--- config.mk ---
export PLATFORM = ihp-sg13g2
export DESIGN_NAME = btn_debounce_flat
export DESIGN_NICKNAME = d
export VERILOG_FILES = /design/src/rtl/btn_debounce_if.sv /design/src/rtl/btn_debounce.sv /design/src/flat_wrapper.sv
export SDC_FILE = /design/constraint.sdc
export NUM_CORES = 1
export LEC_CHECK = 0
export BUFFER_PORTS_ARGS = -buffer_cell sg13g2_buf_2
export CAP_MARGIN = 20
export CORE_ASPECT_RATIO = 1.25
export CORE_MARGIN = 22
export CORE_UTILIZATION = 50
export CTS_CLUSTER_DIAMETER = 60
export DETAILED_ROUTE_END_ITERATION = 16
export PLACE_DENSITY = 0.74
export SLEW_MARGIN = 20
export SYNTH_ARGS = -nofsm -noshare
export SYNTH_HDL_FRONTEND = slang
export SYNTH_SLANG_ARGS = --single-unit
--- constraint.sdc ---
create_clock -name clk_i -period 3.95 [get_ports clk_i]
set_input_delay 0.395 -clock clk_i [delete_from_list [all_inputs] [get_ports clk_i]]
set_output_delay 0.395 -clock clk_i [all_outputs]
set_load 0.1 [all_outputs]
--- src/rtl/btn_debounce_if.sv ---
// Button debouncer signal bundle: raw active-low button in, debounced
// level and event pulses out. The debouncer is the slave, the user the master.
interface btn_debounce_if;
  logic btn_n_i;
  logic btn_o;
  logic press_o;
  logic release_o;
  logic long_o;

  modport master (output btn_n_i, input btn_o, press_o, release_o, long_o);
  modport slave  (input btn_n_i, output btn_o, press_o, release_o, long_o);
endinterface

--- src/rtl/btn_debounce.sv ---
// Push-button debouncer: 2-flop synchronizer, four-state debounce FSM,
// registered press/release pulses and an optional long-press pulse.
// Optional feature macro: BTN_LONG_PRESS_EN (adds the hold counter and long_o;
// without it long_o is tied low and LONG_PRESS_CYCLES is unused).
module btn_debounce #(
  parameter int DEBOUNCE_CYCLES   = 500000,
  parameter int LONG_PRESS_CYCLES = 50000000
) (
  input logic           clk_i,
  input logic           rst_ni,
  btn_debounce_if.slave bus
);

  typedef enum logic [1:0] {IDLE, PRESS_CHK, HELD, REL_CHK} state_e;

  localparam int CW = $clog2(DEBOUNCE_CYCLES + 1);
  localparam logic [CW-1:0] CNT_ONE = CW'(1);
  localparam logic [CW-1:0] CNT_MAX = CW'(DEBOUNCE_CYCLES);

  logic          s1_q, s2_q;
  state_e        state_q, state_d;
  logic [CW-1:0] cnt_q, cnt_d;
  logic          btn_q, btn_d;
  logic          press_q, press_d;
  logic          rel_q, rel_d;

  // Bring the raw button into the clock domain, inverted to active-high.
  // NOTE: sequential state always uses non-blocking (<=) so every flop
  // samples the pre-edge value of its source, giving a true 2-stage pipe.
  always_ff @(posedge clk_i or negedge rst_ni) begin
    if (!rst_ni) begin
      s1_q <= 1'b0;
      s2_q <= 1'b0;
    end else begin
      s1_q <= ~bus.btn_n_i;
      s2_q <= s1_q;
    end
  end

  // Next-state logic: count consecutive stable samples before changing level.
  // NOTE: every output gets a default first so no path leaves it unassigned,
  // which would otherwise infer a latch.
  always_comb begin
    state_d = state_q;
    cnt_d   = cnt_q;
    btn_d   = btn_q;
    press_d = 1'b0;
    rel_d   = 1'b0;
    unique case (state_q)
      IDLE: begin
        if (s2_q) begin
          if (CNT_MAX == CNT_ONE) begin
            state_d = HELD;
            cnt_d   = '0;
            btn_d   = 1'b1;
            press_d = 1'b1;
          end else begin
            state_d = PRESS_CHK;
            cnt_d   = CNT_ONE;
          end
        end
      end
      PRESS_CHK: begin
        if (!s2_q) begin
          state_d = IDLE;
          cnt_d   = '0;
        end else if (cnt_q + CNT_ONE == CNT_MAX) begin
          state_d = HELD;
          cnt_d   = '0;
          btn_d   = 1'b1;
          press_d = 1'b1;
        end else begin
          cnt_d = cnt_q + CNT_ONE;
        end
      end
      HELD: begin
        if (!s2_q) begin
          if (CNT_MAX == CNT_ONE) begin
            state_d = IDLE;
            cnt_d   = '0;
            btn_d   = 1'b0;
            rel_d   = 1'b1;
          end else begin
            state_d = REL_CHK;
            cnt_d   = CNT_ONE;
          end
        end
      end
      REL_CHK: begin
        if (s2_q) begin
          state_d = HELD;
          cnt_d   = '0;
        end else if (cnt_q + CNT_ONE == CNT_MAX) begin
          state_d = IDLE;
          cnt_d   = '0;
          btn_d   = 1'b0;
          rel_d   = 1'b1;
        end else begin
          cnt_d = cnt_q + CNT_ONE;
        end
      end
      default: begin
        state_d = IDLE;
        cnt_d   = '0;
        btn_d   = 1'b0;
      end
    endcase
  end

  // FSM register: state, counter and all outputs come straight from flops.
  always_ff @(posedge clk_i or negedge rst_ni) begin
    if (!rst_ni) begin
      state_q <= IDLE;
      cnt_q   <= '0;
      btn_q   <= 1'b0;
      press_q <= 1'b0;
      rel_q   <= 1'b0;
    end else begin
      state_q <= state_d;
      cnt_q   <= cnt_d;
      btn_q   <= btn_d;
      press_q <= press_d;
      rel_q   <= rel_d;
    end
  end

  assign bus.btn_o     = btn_q;
  assign bus.press_o   = press_q;
  assign bus.release_o = rel_q;

`ifdef BTN_LONG_PRESS_EN
  localparam int HW = $clog2(LONG_PRESS_CYCLES + 1);
  localparam logic [HW-1:0] HOLD_ONE = HW'(1);
  localparam logic [HW-1:0] HOLD_MAX = HW'(LONG_PRESS_CYCLES);

  logic [HW-1:0] hold_q, hold_d;
  logic          long_q, long_d;

  // Count cycles spent in HELD since the accepted press; frozen in REL_CHK
  // so a release bounce does not restart it, saturating at the threshold.
  always_comb begin
    hold_d = hold_q;
    long_d = 1'b0;
    if (press_d) begin
      hold_d = '0;
    end else if (state_q == HELD && hold_q != HOLD_MAX && !rel_d) begin
      hold_d = hold_q + HOLD_ONE;
      long_d = (hold_q + HOLD_ONE == HOLD_MAX);
    end
  end

  // Hold counter and long-press pulse register.
  always_ff @(posedge clk_i or negedge rst_ni) begin
    if (!rst_ni) begin
      hold_q <= '0;
      long_q <= 1'b0;
    end else begin
      hold_q <= hold_d;
      long_q <= long_d;
    end
  end

  assign bus.long_o = long_q;
`else
  assign bus.long_o = 1'b0;
`endif

endmodule

--- src/flat_wrapper.sv ---
// flat-port wrapper written by rule: the top's interface ports become plain ports
module btn_debounce_flat 
#(
  parameter int DEBOUNCE_CYCLES   = 500000,
  parameter int LONG_PRESS_CYCLES = 50000000
)
  (clk_i, rst_ni, bus_btn_n_i, bus_btn_o, bus_press_o, bus_release_o, bus_long_o);
  btn_debounce_if bus_i ();
  input logic clk_i;
  input logic rst_ni;
  input wire logic [$bits(bus_i.btn_n_i)-1:0] bus_btn_n_i;
  output wire logic [$bits(bus_i.btn_o)-1:0] bus_btn_o;
  output wire logic [$bits(bus_i.press_o)-1:0] bus_press_o;
  output wire logic [$bits(bus_i.release_o)-1:0] bus_release_o;
  output wire logic [$bits(bus_i.long_o)-1:0] bus_long_o;
  assign bus_i.btn_n_i = bus_btn_n_i;
  assign bus_btn_o = bus_i.btn_o;
  assign bus_press_o = bus_i.press_o;
  assign bus_release_o = bus_i.release_o;
  assign bus_long_o = bus_i.long_o;
  btn_debounce #(.DEBOUNCE_CYCLES(DEBOUNCE_CYCLES), .LONG_PRESS_CYCLES(LONG_PRESS_CYCLES)) u_core (.clk_i(clk_i), .rst_ni(rst_ni), .bus(bus_i));
endmodule
==> impl_summary.log, run 1 <==
[metrics] buffers inserted during post-CTS setup optimization: 0
[metrics] quantity of I/O buffers inserted on ports: 5
[metrics] Die Span Y: between 100 and 150 um
[metrics] Nets: about 180
[metrics] type of element capturing the critical path: register
[metrics] WL per Instance: 24.5 um
[metrics] transition time at the pin with the least slew margin: 432 ps
[metrics] sum of overflow across all layers after global routing: 0
[metrics] WP data arrival: between 1500 and 2000 ps
[metrics] DP HPWL: ~3.3 mm
[metrics] gr usage total: ~4.8%
[metrics] minimum setup slack after placement: ~2400 ps
[metrics] combinational fraction of design power: approximately 3.8%
[metrics] floorplan row count: 21
[metrics] portion of the post-synthesis area used by sequential elements: 49.2%
[metrics] cts hold-fix bufs: 0
[metrics] number of instances in the synthesized netlist: between 150 and 200
[metrics] drt pass-1 iters: 4
[metrics] clock tree buffer depth: 2
[metrics] number of buffers added by the clock tree synthesis step: 5
[metrics] CP startpoint kind: register
[metrics] number of inserted diodes: 0
[metrics] Worst Reg2Reg Path Length in Cells: 5
[metrics] R2R setup slack: ~2400 ps
[metrics] Cell Area, Synth: between 0.002 and 0.003 sq mm
[metrics] endpoints failing setup: 0
[metrics] maximum fanout along the worst path: 8
[metrics] number of max-fanout violations in the final report: 0
[metrics] Cell Pwr Density: 179 mW/mm^2
[metrics] Tapcell Cnt: 0
[metrics] number of antenna violations at the first check in global routing: 0
[metrics] number of max-capacitance violations reported: 0
[metrics] fraction of final layout cells sized beyond drive strength 1: a little under 8%
[metrics] area of the multi-input gates: 0.00120 sq mm
[metrics] Switch Pwr: about 0.073 mW
[metrics] VDD IR max: about 1.3 mV
[metrics] final clock period utilization by the worst path: around two fifths
[metrics] DIE WIDTH: around 110 um
[metrics] wire length of the first global-routing pass: ~7.3 mm
[metrics] fill cell count: around 280
[metrics] Final Slew Violations: 0
[metrics] number of cells upsized or downsized after cts: 0
[metrics] Storage cell area: 0.00127 sq mm
[metrics] TritonCTS clock tree: done
[metrics] Int Power: ~0.4 mW
[metrics] latest clock arrival within the worst-skew pair: about 200 ps
[metrics] sequential share of power: between 70% and 80%
[metrics] most common library cell in the layout ignoring fill and taps: sg13g2_o21ai_1
[metrics] Yosys reg bits: 26
[metrics] Clk Tree Root Cell: sg13g2_buf_4
[metrics] top-level I/O count: 7
[metrics] vias in the first global route: around 1200
[metrics] final-report hold violation count: 0
[metrics] Max Clk Rate: ~630 MHz
[metrics] proportion of total power due to net switching: ~15%
[metrics] min cycle time layout: ~1600 ps
[metrics] leak pwr: around 160 nW
[metrics] total wirelength of the detailed-routed design: about 4.4 mm
[metrics] commonest cells after routing, fill and taps aside: 31 x sg13g2_o21ai_1, 26 x sg13g2_dfrbpq_1, 12 x sg13g2_nand3_1, 12 x sg13g2_nand2_1, 12 x sg13g2_nor2_1
[metrics] placeable core region: between 0.005 and 0.006 sq mm
[metrics] smallest setup slack after layout: about 2400 ps
[metrics] maximum number of pins on one net before global-route repair: 9
[metrics] outcome: completed
[metrics] RSZ-0062 raised after global routing: no
[metrics] clock input transition at the sequential cells of the worst setup and hold paths: roughly 50 ps
[metrics] area added between synthesis and finish: 4.91%
[metrics] start-to-end type of the worst setup path: reg -> reg
[metrics] summed negative setup slack over all endpoints: 0 ps
[metrics] number of sinks handled by clock tree synthesis: 26
[metrics] syn_nets: 167
[metrics] GP Congestion: approximately 0.46
[metrics] worst-case hold path end point: u_core.s2_q
[metrics] worst hold start: u_core.s1_q
[metrics] vias after detailed routing: between 1000 and 1500
[metrics] HP Class: reg -> reg
[metrics] headroom to the max-slew limit: ~83%
[metrics] Hold Path Depth: 0
[metrics] clock share of power: a little over a fifth
[metrics] mean instance size in the synthesized netlist: around 16 sq um
[metrics] ANT nets after route: 0
[metrics] starting density of the core: roughly 51%
[metrics] endpoint of the lowest-slack register-to-register path: u_core.cnt_q[17]
[metrics] Synth cell types: 28
[metrics] starting DRC count in detailed routing: between 80 and 90
[metrics] die area: between 0.01 and 0.015 sq mm
[metrics] final worst hold slack: between 150 and 200 ps
[metrics] routed vias/inst: a little under 7
[metrics] number of warning messages in the yosys log: 1
[metrics] Worst Path Required: roughly 4000 ps
[metrics] Max H-tree Level: 2
[metrics] worst clock skew on the final layout: about 5 ps
[metrics] drt drc: 0
[metrics] reg2reg start: u_core.cnt_q[0]
[metrics by stage]
stage	utilization [%]	instances	cell area, sq um	total power, mW
final	53.6	178	2710	0.485
after global routing	53.6	178	2710	0.498
after CTS	53.6	178	2710	0.487
after detailed placement	51.9	171	2630	0.386
after global placement	51.9	171	2630	0.385
after floorplan	-	164	2590	0.378
[cell families (layout without fill, tap and decap cells)]
kind of cell	count (synthesis)	after routing	synth area share, %
AO/OA/AOI/OAI	43	43	15.4
XOR/XNOR	5	5	2.81
flip-flops	26	26	49.2
buffers and inverters	15	29	4.21
multiplexers	1	1	0.701
AND/OR/NAND/NOR	73	73	27.4
other	1	1	0.281
[critical path: stages (launching register included)]
cell and delay, ps:
sg13g2_dfrbpq_1 250, sg13g2_nand4_1 300, sg13g2_nor4_2 210, sg13g2_xnor2_1 190, sg13g2_nor4_2 360, sg13g2_o21ai_1 140
[power by group through the flow]
stage,logic (mW),registers (mW),clock network (mW)
floorplan,0.0110,0.367,0
global placement,0.0175,0.367,0
detailed placement,0.0184,0.368,0
CTS,0.0186,0.363,0.106
global route,0.0209,0.363,0.114
finish,0.0186,0.363,0.104
[synthesized netlist by cell type]
cell,n,area [sq um]
sg13g2_nand3b_1,3,38.1
sg13g2_buf_8,1,23.6
sg13g2_xnor2_1,1,14.5
sg13g2_o21ai_1,31,281
sg13g2_nand3_1,12,109
sg13g2_nor4_1,3,32.7
sg13g2_nor2_1,12,87.1
sg13g2_dfrbpq_1,26,1270
sg13g2_and2_1,5,45.4
sg13g2_nand2_1,12,87.1
sg13g2_or4_1,2,29.0
sg13g2_nand2b_1,2,18.1
sg13g2_nor4_2,2,43.5
sg13g2_or3_2,1,14.5
sg13g2_nor3_1,8,72.6
sg13g2_nand4_1,5,54.4
sg13g2_and3_1,1,12.7
sg13g2_a21oi_1,7,63.5
sg13g2_tielo,1,7.26
sg13g2_and4_2,1,16.3
sg13g2_and4_1,2,29.0
sg13g2_xor2_1,4,58.1
sg13g2_mux2_1,1,18.1
sg13g2_a22oi_1,5,54.2
sg13g2_buf_1,5,36.3
sg13g2_nor2b_1,1,9.07
sg13g2_inv_1,9,49.0
sg13g2_or2_1,1,9.07
[worst max path at each step]
stage / cells past startpoint / to / startpoint
2_1_floorplan: 5 / u_core.cnt_q[13] / u_core.cnt_q[0]
6_report: 5 / u_core.cnt_q[17] / u_core.cnt_q[0]
4_1_cts: 5 / u_core.cnt_q[17] / u_core.cnt_q[0]
3_5_place_dp: 5 / u_core.cnt_q[17] / u_core.cnt_q[0]
5_1_grt: 5 / u_core.cnt_q[5] / u_core.cnt_q[0]
3_3_place_gp: 5 / u_core.cnt_q[17] / u_core.cnt_q[0]
[registers in the layout, indices dropped and copies added (netlist names)]
| register | cells |
|---|---|
| u_core.cnt_q | 19 |
| u_core.bus.press_o | 1 |
| u_core.s1_q | 1 |
| u_core.state_q | 2 |
| u_core.bus.release_o | 1 |
| u_core.bus.btn_o | 1 |
| u_core.s2_q | 1 |
[area by class of cell]
cell class	count	share of cell area [%]
Clock buffer	5	2.67
Multi-Input combinational cell	122	44.1
Timing Repair Buffer	13	3.81
Sequential cell	26	46.9
Inverter	9	1.80
Clock inverter	2	0.401
Tie cell	1	0.267
[routing by layer]
metal,up-vias,wire (um),GRT usage (%)
Metal1,636,-,-
Metal2,565,2540,13.6
Metal3,26,1660,6.19
Metal4,0,151,0.396
Metal5,-,0,0
Note: power is estimated with default switching activity, not from simulation.
==> run 2, diff against run 1 <==
--- a/config.mk
+++ b/config.mk
@@ -12,7 +12,7 @@
 export CORE_UTILIZATION = 50
 export CTS_CLUSTER_DIAMETER = 60
 export DETAILED_ROUTE_END_ITERATION = 16
-export PLACE_DENSITY = 0.74
+export PLACE_DENSITY = 0.77
 export SLEW_MARGIN = 20
 export SYNTH_ARGS = -nofsm -noshare
 export SYNTH_HDL_FRONTEND = slang
==> constraint.sdc (replaced) <==
create_clock -name clk_i -period 1.42 [get_ports clk_i]
set_input_delay 0.142 -clock clk_i [delete_from_list [all_inputs] [get_ports clk_i]]
set_output_delay 0.142 -clock clk_i [all_outputs]
set_load 0.1 [all_outputs]
==> run 2 against run 1 <==
- sequential cell count stayed put
- non-clock buffer count is 14 higher
- global-route usage is 0.099 points lower
- fmax is 18% higher
- worst setup slack worse by 2300 ps
- via count is 7.4% higher
==> impl_summary.log, run 2 (synthesized netlist as in run 1, its figures left out) <==
[metrics] outcome: completed
[metrics] routed vias/inst: 6.86 (-0.42%)
[metrics] Largest regs: u_core.cnt_q: 19 flops, u_core.state_q: 2 flops
[metrics] fraction of final layout cells sized beyond drive strength 1: 10.4% (+2.6 points)
[metrics] maximum fanout along the worst path: 6 (-2)
[metrics] number of inserted diodes: 0 (unchanged)
[metrics] drt pass-1 iters: 4 (unchanged)
[metrics] Clk Tree Root Cell: sg13g2_buf_4
[metrics] clock share of power: 21.2% (-0.2 points)
[metrics] number of antenna violations at the first check in global routing: 0 (unchanged)
[metrics] die area: 0.0135 sq mm (unchanged)
[metrics] Metal4 Wirelength: 276 um (+83%)
[metrics] transition time at the pin with the least slew margin: 253 ps (-179 ps)
[metrics] register containing the most flip-flops in the final layout: u_core.cnt_q
[metrics] final clock period utilization by the worst path: 94.8% (+55 points)
[metrics] ANT nets after route: 0 (unchanged)
[metrics] Die Span Y: 124 um (unchanged)
[metrics] starting DRC count in detailed routing: 116 (+38%)
[metrics] CP startpoint kind: register
[metrics] type of element capturing the critical path: register
[metrics] most common library cell in the layout ignoring fill and taps: sg13g2_o21ai_1
[metrics] Final Slew Violations: 0 (unchanged)
[metrics] utilization of the core after routing: 56.0% (+2.4 points)
[metrics] TritonCTS clock tree: done
[metrics] sum of overflow across all layers after global routing: 0 (unchanged)
[metrics] WL per Instance: 22.9 um (-6.4%)
[metrics] GP Congestion: 0.478 (+3.4%)
[metrics] clock tree buffer depth: 2 (unchanged)
[metrics] proportion of total power due to net switching: 14.9% (-0.11 points)
[metrics] DP HPWL: 3.35 mm (+2.0%)
[metrics] Max H-tree Level: 2 (unchanged)
[metrics] vias in the first global route: 1198 (-0.58%)
[metrics] Metal2 Wirelength: 2.49 mm (-2.0%)
[metrics] routed wl Metal3: 1.63 mm (-2.0%)
[metrics] worst clock skew on the final layout: 9.85 ps (+4.87 ps)
[metrics] top routing layer in use: Metal4
[metrics] vias after detailed routing: 1318 (+7.4%)
[metrics] Cell Pwr Density: 476 mW/mm^2 (+170%)
[metrics] combinational fraction of design power: 4.1% (+0.3 points)
[metrics] Switch Pwr: 0.201 mW (+180%)
[metrics] Int Power: 1.15 mW (+180%)
[metrics] min cycle time layout: 1350 ps (-238 ps)
[metrics] drt drc: 0 (unchanged)
[metrics] maximum number of pins on one net before global-route repair: 9 (unchanged)
[metrics] DIE WIDTH: 108 um (unchanged)
[metrics] floorplan row count: 21 (unchanged)
[metrics] Tapcell Cnt: 0 (unchanged)
[metrics] Nets: 195 (+7.7%)
[metrics] VDD IR max: 4.91 mV (+270%)
[metrics] Max Clk Rate: 743 MHz (+18%)
[metrics] number of max-capacitance violations reported: 0 (unchanged)
[metrics] HP Class: in -> reg
[metrics] starting density of the core: 51.1% (unchanged)
[metrics] area added between synthesis and finish: 9.61%
[metrics] Largest register FFs: 19 (unchanged)
[metrics] number of max-fanout violations in the final report: 0 (unchanged)
[metrics] clock input transition at the sequential cells of the worst setup and hold paths: 40 ps (about the same)
[metrics] wire length of the first global-routing pass: 7.06 mm (-3.4%)
[metrics] summed negative setup slack over all endpoints: 0 ps (unchanged)
[metrics] latest clock arrival within the worst-skew pair: 200 ps (about the same)
[metrics] number of buffers added by the clock tree synthesis step: 5 (unchanged)
[metrics] leak pwr: 152 nW (-3.2%)
[metrics] cts hold-fix bufs: 0 (unchanged)
[metrics] top-level I/O count: 7 (unchanged)
[metrics] sequential share of power: 74.7% (about the same)
[metrics] total wirelength of the detailed-routed design: 4.39 mm (+0.92%)
[metrics] gr usage total: 4.67% (-0.099 points)
[metrics] quantity of I/O buffers inserted on ports: 5 (unchanged)
[metrics] headroom to the max-slew limit: 89.9% (+7.1 points)
[metrics] WP data arrival: 1420 ps (-230 ps)
[metrics] Worst Path Required: 1500 ps (-2520 ps)
[metrics] commonest cells after routing, fill and taps aside: 31 x sg13g2_o21ai_1, 26 x sg13g2_dfrbpq_1, 17 x sg13g2_buf_1
[metrics] final-report hold violation count: 0 (unchanged)
[metrics] number of sinks handled by clock tree synthesis: 26 (unchanged)
[metrics] endpoints failing setup: 0 (unchanged)
[metrics] placeable core region: 0.00507 sq mm (unchanged)
[metrics] RSZ-0062 raised after global routing: no
[metrics] start-to-end type of the worst setup path: reg -> reg
==> run 2: cell types whose count changed in the layout (fill, tap and decap cells not counted), sizes merged <==
| cell | change |
|---|---|
| buf | +14 |
==> run 2: area by class of cell <==
cell class	instances	area, sq um
Clock buffer	5	72.6
Clock inverter	2	10.9
Fill cell	272	2230
Inverter	9	49.0
Multi-Input combinational cell	122	1210
Sequential cell	26	1270
Tie cell	1	7.26
Timing Repair Buffer	27	214
==> run 2: path summary, 6_finish.rpt <==
kind	from	end	slack, ps	cells past startpoint
max	u_core.cnt_q[2]	u_core.cnt_q[17]	70	7
min	bus_btn_n_i	u_core.s1_q	50	2
max reg2reg	u_core.cnt_q[2]	u_core.cnt_q[17]	70	7
min reg2reg	u_core.s1_q	u_core.s2_q	200	0
max in group asynchronous	rst_ni	u_core.cnt_q[12]	800	3
min in group asynchronous	rst_ni	u_core.s1_q	170	1
==> run 2: timing repair <==
item | 4_1_cts | 5_1_grt
resized for setup | 0 | 1
setup buffers | 2 | 2
setup endpoints to repair | 6 | 11
pin swaps | 1 | 2
gates cloned | 0 | 0
==> run 2: worst max-delay path: stages, from the launching register on <==
cell             delay, ps
sg13g2_dfrbpq_1        240
sg13g2_and4_2          250
sg13g2_and2_1          150
sg13g2_nand3_1         100
sg13g2_buf_2           120
sg13g2_nor4_2          170
sg13g2_buf_2           140
sg13g2_o21ai_1          70
==> run 2: per-layer routing <==
layer	vias up	track usage, %
Metal1	664	-
Metal2	603	13.9
Metal3	51	5.72
Metal4	0	0.360
Metal5	-	0
==> run 2: power groups by stage <==
stage | clock network [mW] | logic (mW) | registers (mW)
2_1_floorplan | 0 | 0.0305 | 1.02
3_3_place_gp | 0 | 0.0546 | 1.02
3_5_place_dp | 0 | 0.0557 | 1.02
4_1_cts | 0.292 | 0.0560 | 1.01
5_1_grt | 0.324 | 0.0613 | 1.01
6_report | 0.286 | 0.0559 | 1.01
==> run 2: through the flow <==
stage / area (sq um) / hold WS [ps] / power [mW] / worst slack, ps / std cells
after floorplan: 2590 / 184 / 1.05 / 138 / 164
after global placement: 2710 / 185 / 1.07 / 32.7 / 181
after detailed placement: 2710 / 184 / 1.08 / -0.364 / 181
after CTS: 2810 / 46.4 / 1.36 / 89.8 / 190
after global routing: 2840 / 35.7 / 1.39 / 6.57 / 192
final: 2840 / 50.9 / 1.35 / 73.5 / 192
==> run 3, diff against run 2 <==
--- a/config.mk
+++ b/config.mk
@@ -12,7 +12,7 @@
 export CORE_UTILIZATION = 50
 export CTS_CLUSTER_DIAMETER = 60
 export DETAILED_ROUTE_END_ITERATION = 16
-export PLACE_DENSITY = 0.77
+export PLACE_DENSITY = 0.72
 export SLEW_MARGIN = 20
 export SYNTH_ARGS = -nofsm -noshare
 export SYNTH_HDL_FRONTEND = slang
==> run 3 against run 2 <==
- fmax decreased by 0.84%
- global-route usage rose by 0.19 points
- hold slack lost 1.0 ps
- via count decreased by 2.4%
- wire length grew 3.2%
- non-clock buffer count is 7 lower
- cell area shrank 1.5%
- sequential power about the same
- core utilization decreased by 0.82 points
==> impl_summary.log, run 3 (synthesized netlist as in run 1, its figures left out) <==
[metrics] utilization of the core after routing: 55.1% (-0.82 points)
[metrics] routed wl Metal3: 1.74 mm (+6.6%)
[metrics] placeable core region: 0.00507 sq mm (unchanged)
[metrics] area of the multi-input gates: 0.00121 sq mm (unchanged)
[metrics] maximum number of pins on one net before global-route repair: 9 (unchanged)
[metrics] cell type of the slowest stage on the worst timing path: sg13g2_dfrbpq_1
[metrics] DP HPWL: 3.46 mm (+3.3%)
[metrics] number of sinks handled by clock tree synthesis: 26 (unchanged)
[metrics] Worst Reg2Reg Path Length in Cells: 6 (-1)
[metrics] Max H-tree Level: 2 (unchanged)
[metrics] Final Slew Violations: 0 (unchanged)
[metrics] smallest setup slack after layout: 62.1 ps (-11.4 ps)
[metrics] clock input transition at the sequential cells of the worst setup and hold paths: 50 ps (about the same)
[metrics] Hold Path Depth: 2 (unchanged)
[metrics] Metal2 Wirelength: 2.64 mm (+6.3%)
[metrics] TritonCTS clock tree: done
[metrics] Max Clk Rate: 736 MHz (-0.84%)
[metrics] Worst Path Required: 1500 ps (about the same)
[metrics] R2R setup slack: 60 ps (about the same)
[metrics] worst hold start: bus_btn_n_i
[metrics] Crit path max-delay family: simple AND/OR/NAND/NOR gates
[metrics] Die Span Y: 124 um (unchanged)
[metrics] vias after detailed routing: 1286 (-2.4%)
[metrics] number of cells in the finished layout apart from fillers: 185 (-3.6%)
[metrics] endpoints failing setup: 0 (unchanged)
[metrics] start-to-end type of the worst setup path: reg -> reg
[metrics] VDD IR max: 2.16 mV (-56%)
[metrics] Clk Tree Root Cell: sg13g2_buf_4
[metrics] reg2reg start: u_core.cnt_q[9]
[metrics] number of antenna violations at the first check in global routing: 0 (unchanged)
[metrics] starting DRC count in detailed routing: 88 (-24%)
[metrics] routed vias/inst: 6.95 (+1.3%)
[metrics] Metal4 Wirelength: 152 um (-45%)
[metrics] final-report hold violation count: 0 (unchanged)
[metrics] floorplan row count: 21 (unchanged)
[metrics] DIE WIDTH: 108 um (unchanged)
[metrics] leak pwr: 152 nW (-0.27%)
[metrics] ANT nets after route: 0 (unchanged)
[metrics] worst clock skew on the final layout: 10.7 ps (+0.850 ps)
[metrics] drt pass-1 iters: 4 (unchanged)
[metrics] WP data arrival: 1430 ps (about the same)
[metrics] RSZ-0062 raised after global routing: no
[metrics] HP Class: in -> reg
[metrics] final clock period utilization by the worst path: 95.6% (+0.80 points)
[metrics] Largest regs: u_core.cnt_q: 19 flops, u_core.state_q: 2 flops
[metrics] endpoint of the lowest-slack register-to-register path: u_core.cnt_q[17]
[metrics] Storage cell area: 0.00127 sq mm (unchanged)
[metrics] top-level I/O count: 7 (unchanged)
[metrics] WL per Instance: 24.5 um (+7.1%)
[metrics] register containing the most flip-flops in the final layout: u_core.cnt_q
[metrics] crit-path most repeated cell: sg13g2_and4_1
[metrics] quantity of I/O buffers inserted on ports: 5 (unchanged)
[metrics] most common library cell in the layout ignoring fill and taps: sg13g2_o21ai_1
[metrics] sum of overflow across all layers after global routing: 0 (unchanged)
[metrics] maximum fanout along the worst path: 7 (+1)
[metrics] Tapcell Cnt: 0 (unchanged)
[metrics] number of buffers added by the clock tree synthesis step: 5 (unchanged)
[metrics] Nets: 188 (-3.6%)
[metrics] number of max-fanout violations in the final report: 0 (unchanged)
[metrics] Critical path origin: u_core.cnt_q[9]
[metrics] area added between synthesis and finish: 7.99%
[metrics] minimum setup slack after placement: 48.0 ps (+48.4 ps)
[metrics] Largest register FFs: 19 (unchanged)
[metrics] drt drc: 0 (unchanged)
[metrics] largest stage delay on the critical path: 250 ps (about the same)
[metrics] fill cell count: 293 (+7.7%)
[metrics] outcome: completed
[metrics] number of inserted diodes: 0 (unchanged)
[metrics] summed negative setup slack over all endpoints: 0 ps (unchanged)
[metrics] min cycle time layout: 1360 ps (+11.4 ps)
[metrics] clock tree buffer depth: 2 (unchanged)
[metrics] starting density of the core: 51.1% (unchanged)
[metrics] buffers inserted during post-CTS setup optimization: 0 (-2)
[metrics] headroom to the max-slew limit: 85.2% (-4.7 points)
[metrics] type of element capturing the critical path: register
[metrics] Cell Count Post-Placement: 178 (-1.7%)
[metrics] cells traversed along the worst timing path: and4_1, and4_1, a22oi_1, nor4_2, buf_2, o21ai_1
[metrics] total wirelength of the detailed-routed design: 4.53 mm (+3.2%)
[metrics] die area: 0.0135 sq mm (unchanged)
[metrics] worst-case hold path end point: u_core.s1_q
[metrics] fraction of final layout cells sized beyond drive strength 1: 9.19% (-1.2 points)
[metrics] commonest cells after routing, fill and taps aside: 31 x sg13g2_o21ai_1, 26 x sg13g2_dfrbpq_1, 13 x sg13g2_buf_1
[metrics] gr usage total: 4.86% (+0.19 points)
[metrics] latest clock arrival within the worst-skew pair: 200 ps (about the same)
[metrics] CP startpoint kind: register
[metrics] GP Congestion: 0.470 (-1.7%)
[metrics] wire length of the first global-routing pass: 7.33 mm (+3.9%)
[metrics] transition time at the pin with the least slew margin: 370 ps (+117 ps)
[metrics] crit path buf inv count: 1 (-1)
[metrics] number of max-capacitance violations reported: 0 (unchanged)
[metrics] vias in the first global route: 1207 (+0.75%)
[metrics] Cell Pwr Density: 486 mW/mm^2 (+2.1%)
run 3: cell count changes in the layout (fill, tap and decap cells not counted), sizes merged:
cell and change:
buf -7
run 3: cell type report:
class | count | area share, %
clock inverter | 2 | 0.390
clock buffer | 5 | 2.60
tie | 1 | 0.260
inverter | 9 | 1.75
timing repair buffer | 20 | 6.17
sequential | 26 | 45.6
multi-input combinational | 122 | 43.2
run 3: per-layer routing:
metal / global-route usage [%] / share of wire (%) / up-vias
Metal1: - / - / 649
Metal2: 14.2 / 58 / 602
Metal3: 6.43 / 38 / 35
Metal4: 0 / 3.4 / 0
Metal5: 0 / 0 / -
run 3: how the worst max path moves through the flow:
stage / endpoint / slack (ps) / cells after the start
after floorplan: u_core.cnt_q[13] / 140 / 5
after global placement: u_core.cnt_q[15] / 100 / 6
after detailed placement: u_core.cnt_q[17] / 50 / 6
after CTS: u_core.cnt_q[15] / 40 / 6
after global routing: u_core.cnt_q[15] / 20 / 6
final: u_core.cnt_q[17] / 60 / 6
run 3: power breakdown:
part           total [mW]  internal (mW)  switching, mW
Combinational      0.0590         0.0175         0.0415
Sequential           1.01          0.997         0.0103
Clock               0.292          0.135          0.157
Total                1.36           1.15          0.209
run 3: per-stage QoR:
stage | cell area, sq um | hold WS (ps) | total power [mW]
after floorplan | 2590 | 184 | 1.05
after global placement | 2700 | 185 | 1.08
after detailed placement | 2700 | 210 | 1.08
after CTS | 2780 | 41.9 | 1.37
after global routing | 2790 | 39.3 | 1.40
final | 2790 | 49.9 | 1.36
run 3: what timing repair did:
action / 4_1_cts / 5_1_grt
hold buffers: 0 / 0
hold endpoints to repair: 0 / 0
setup endpoints to repair: 0 / 9
resized for setup: 0 / 2
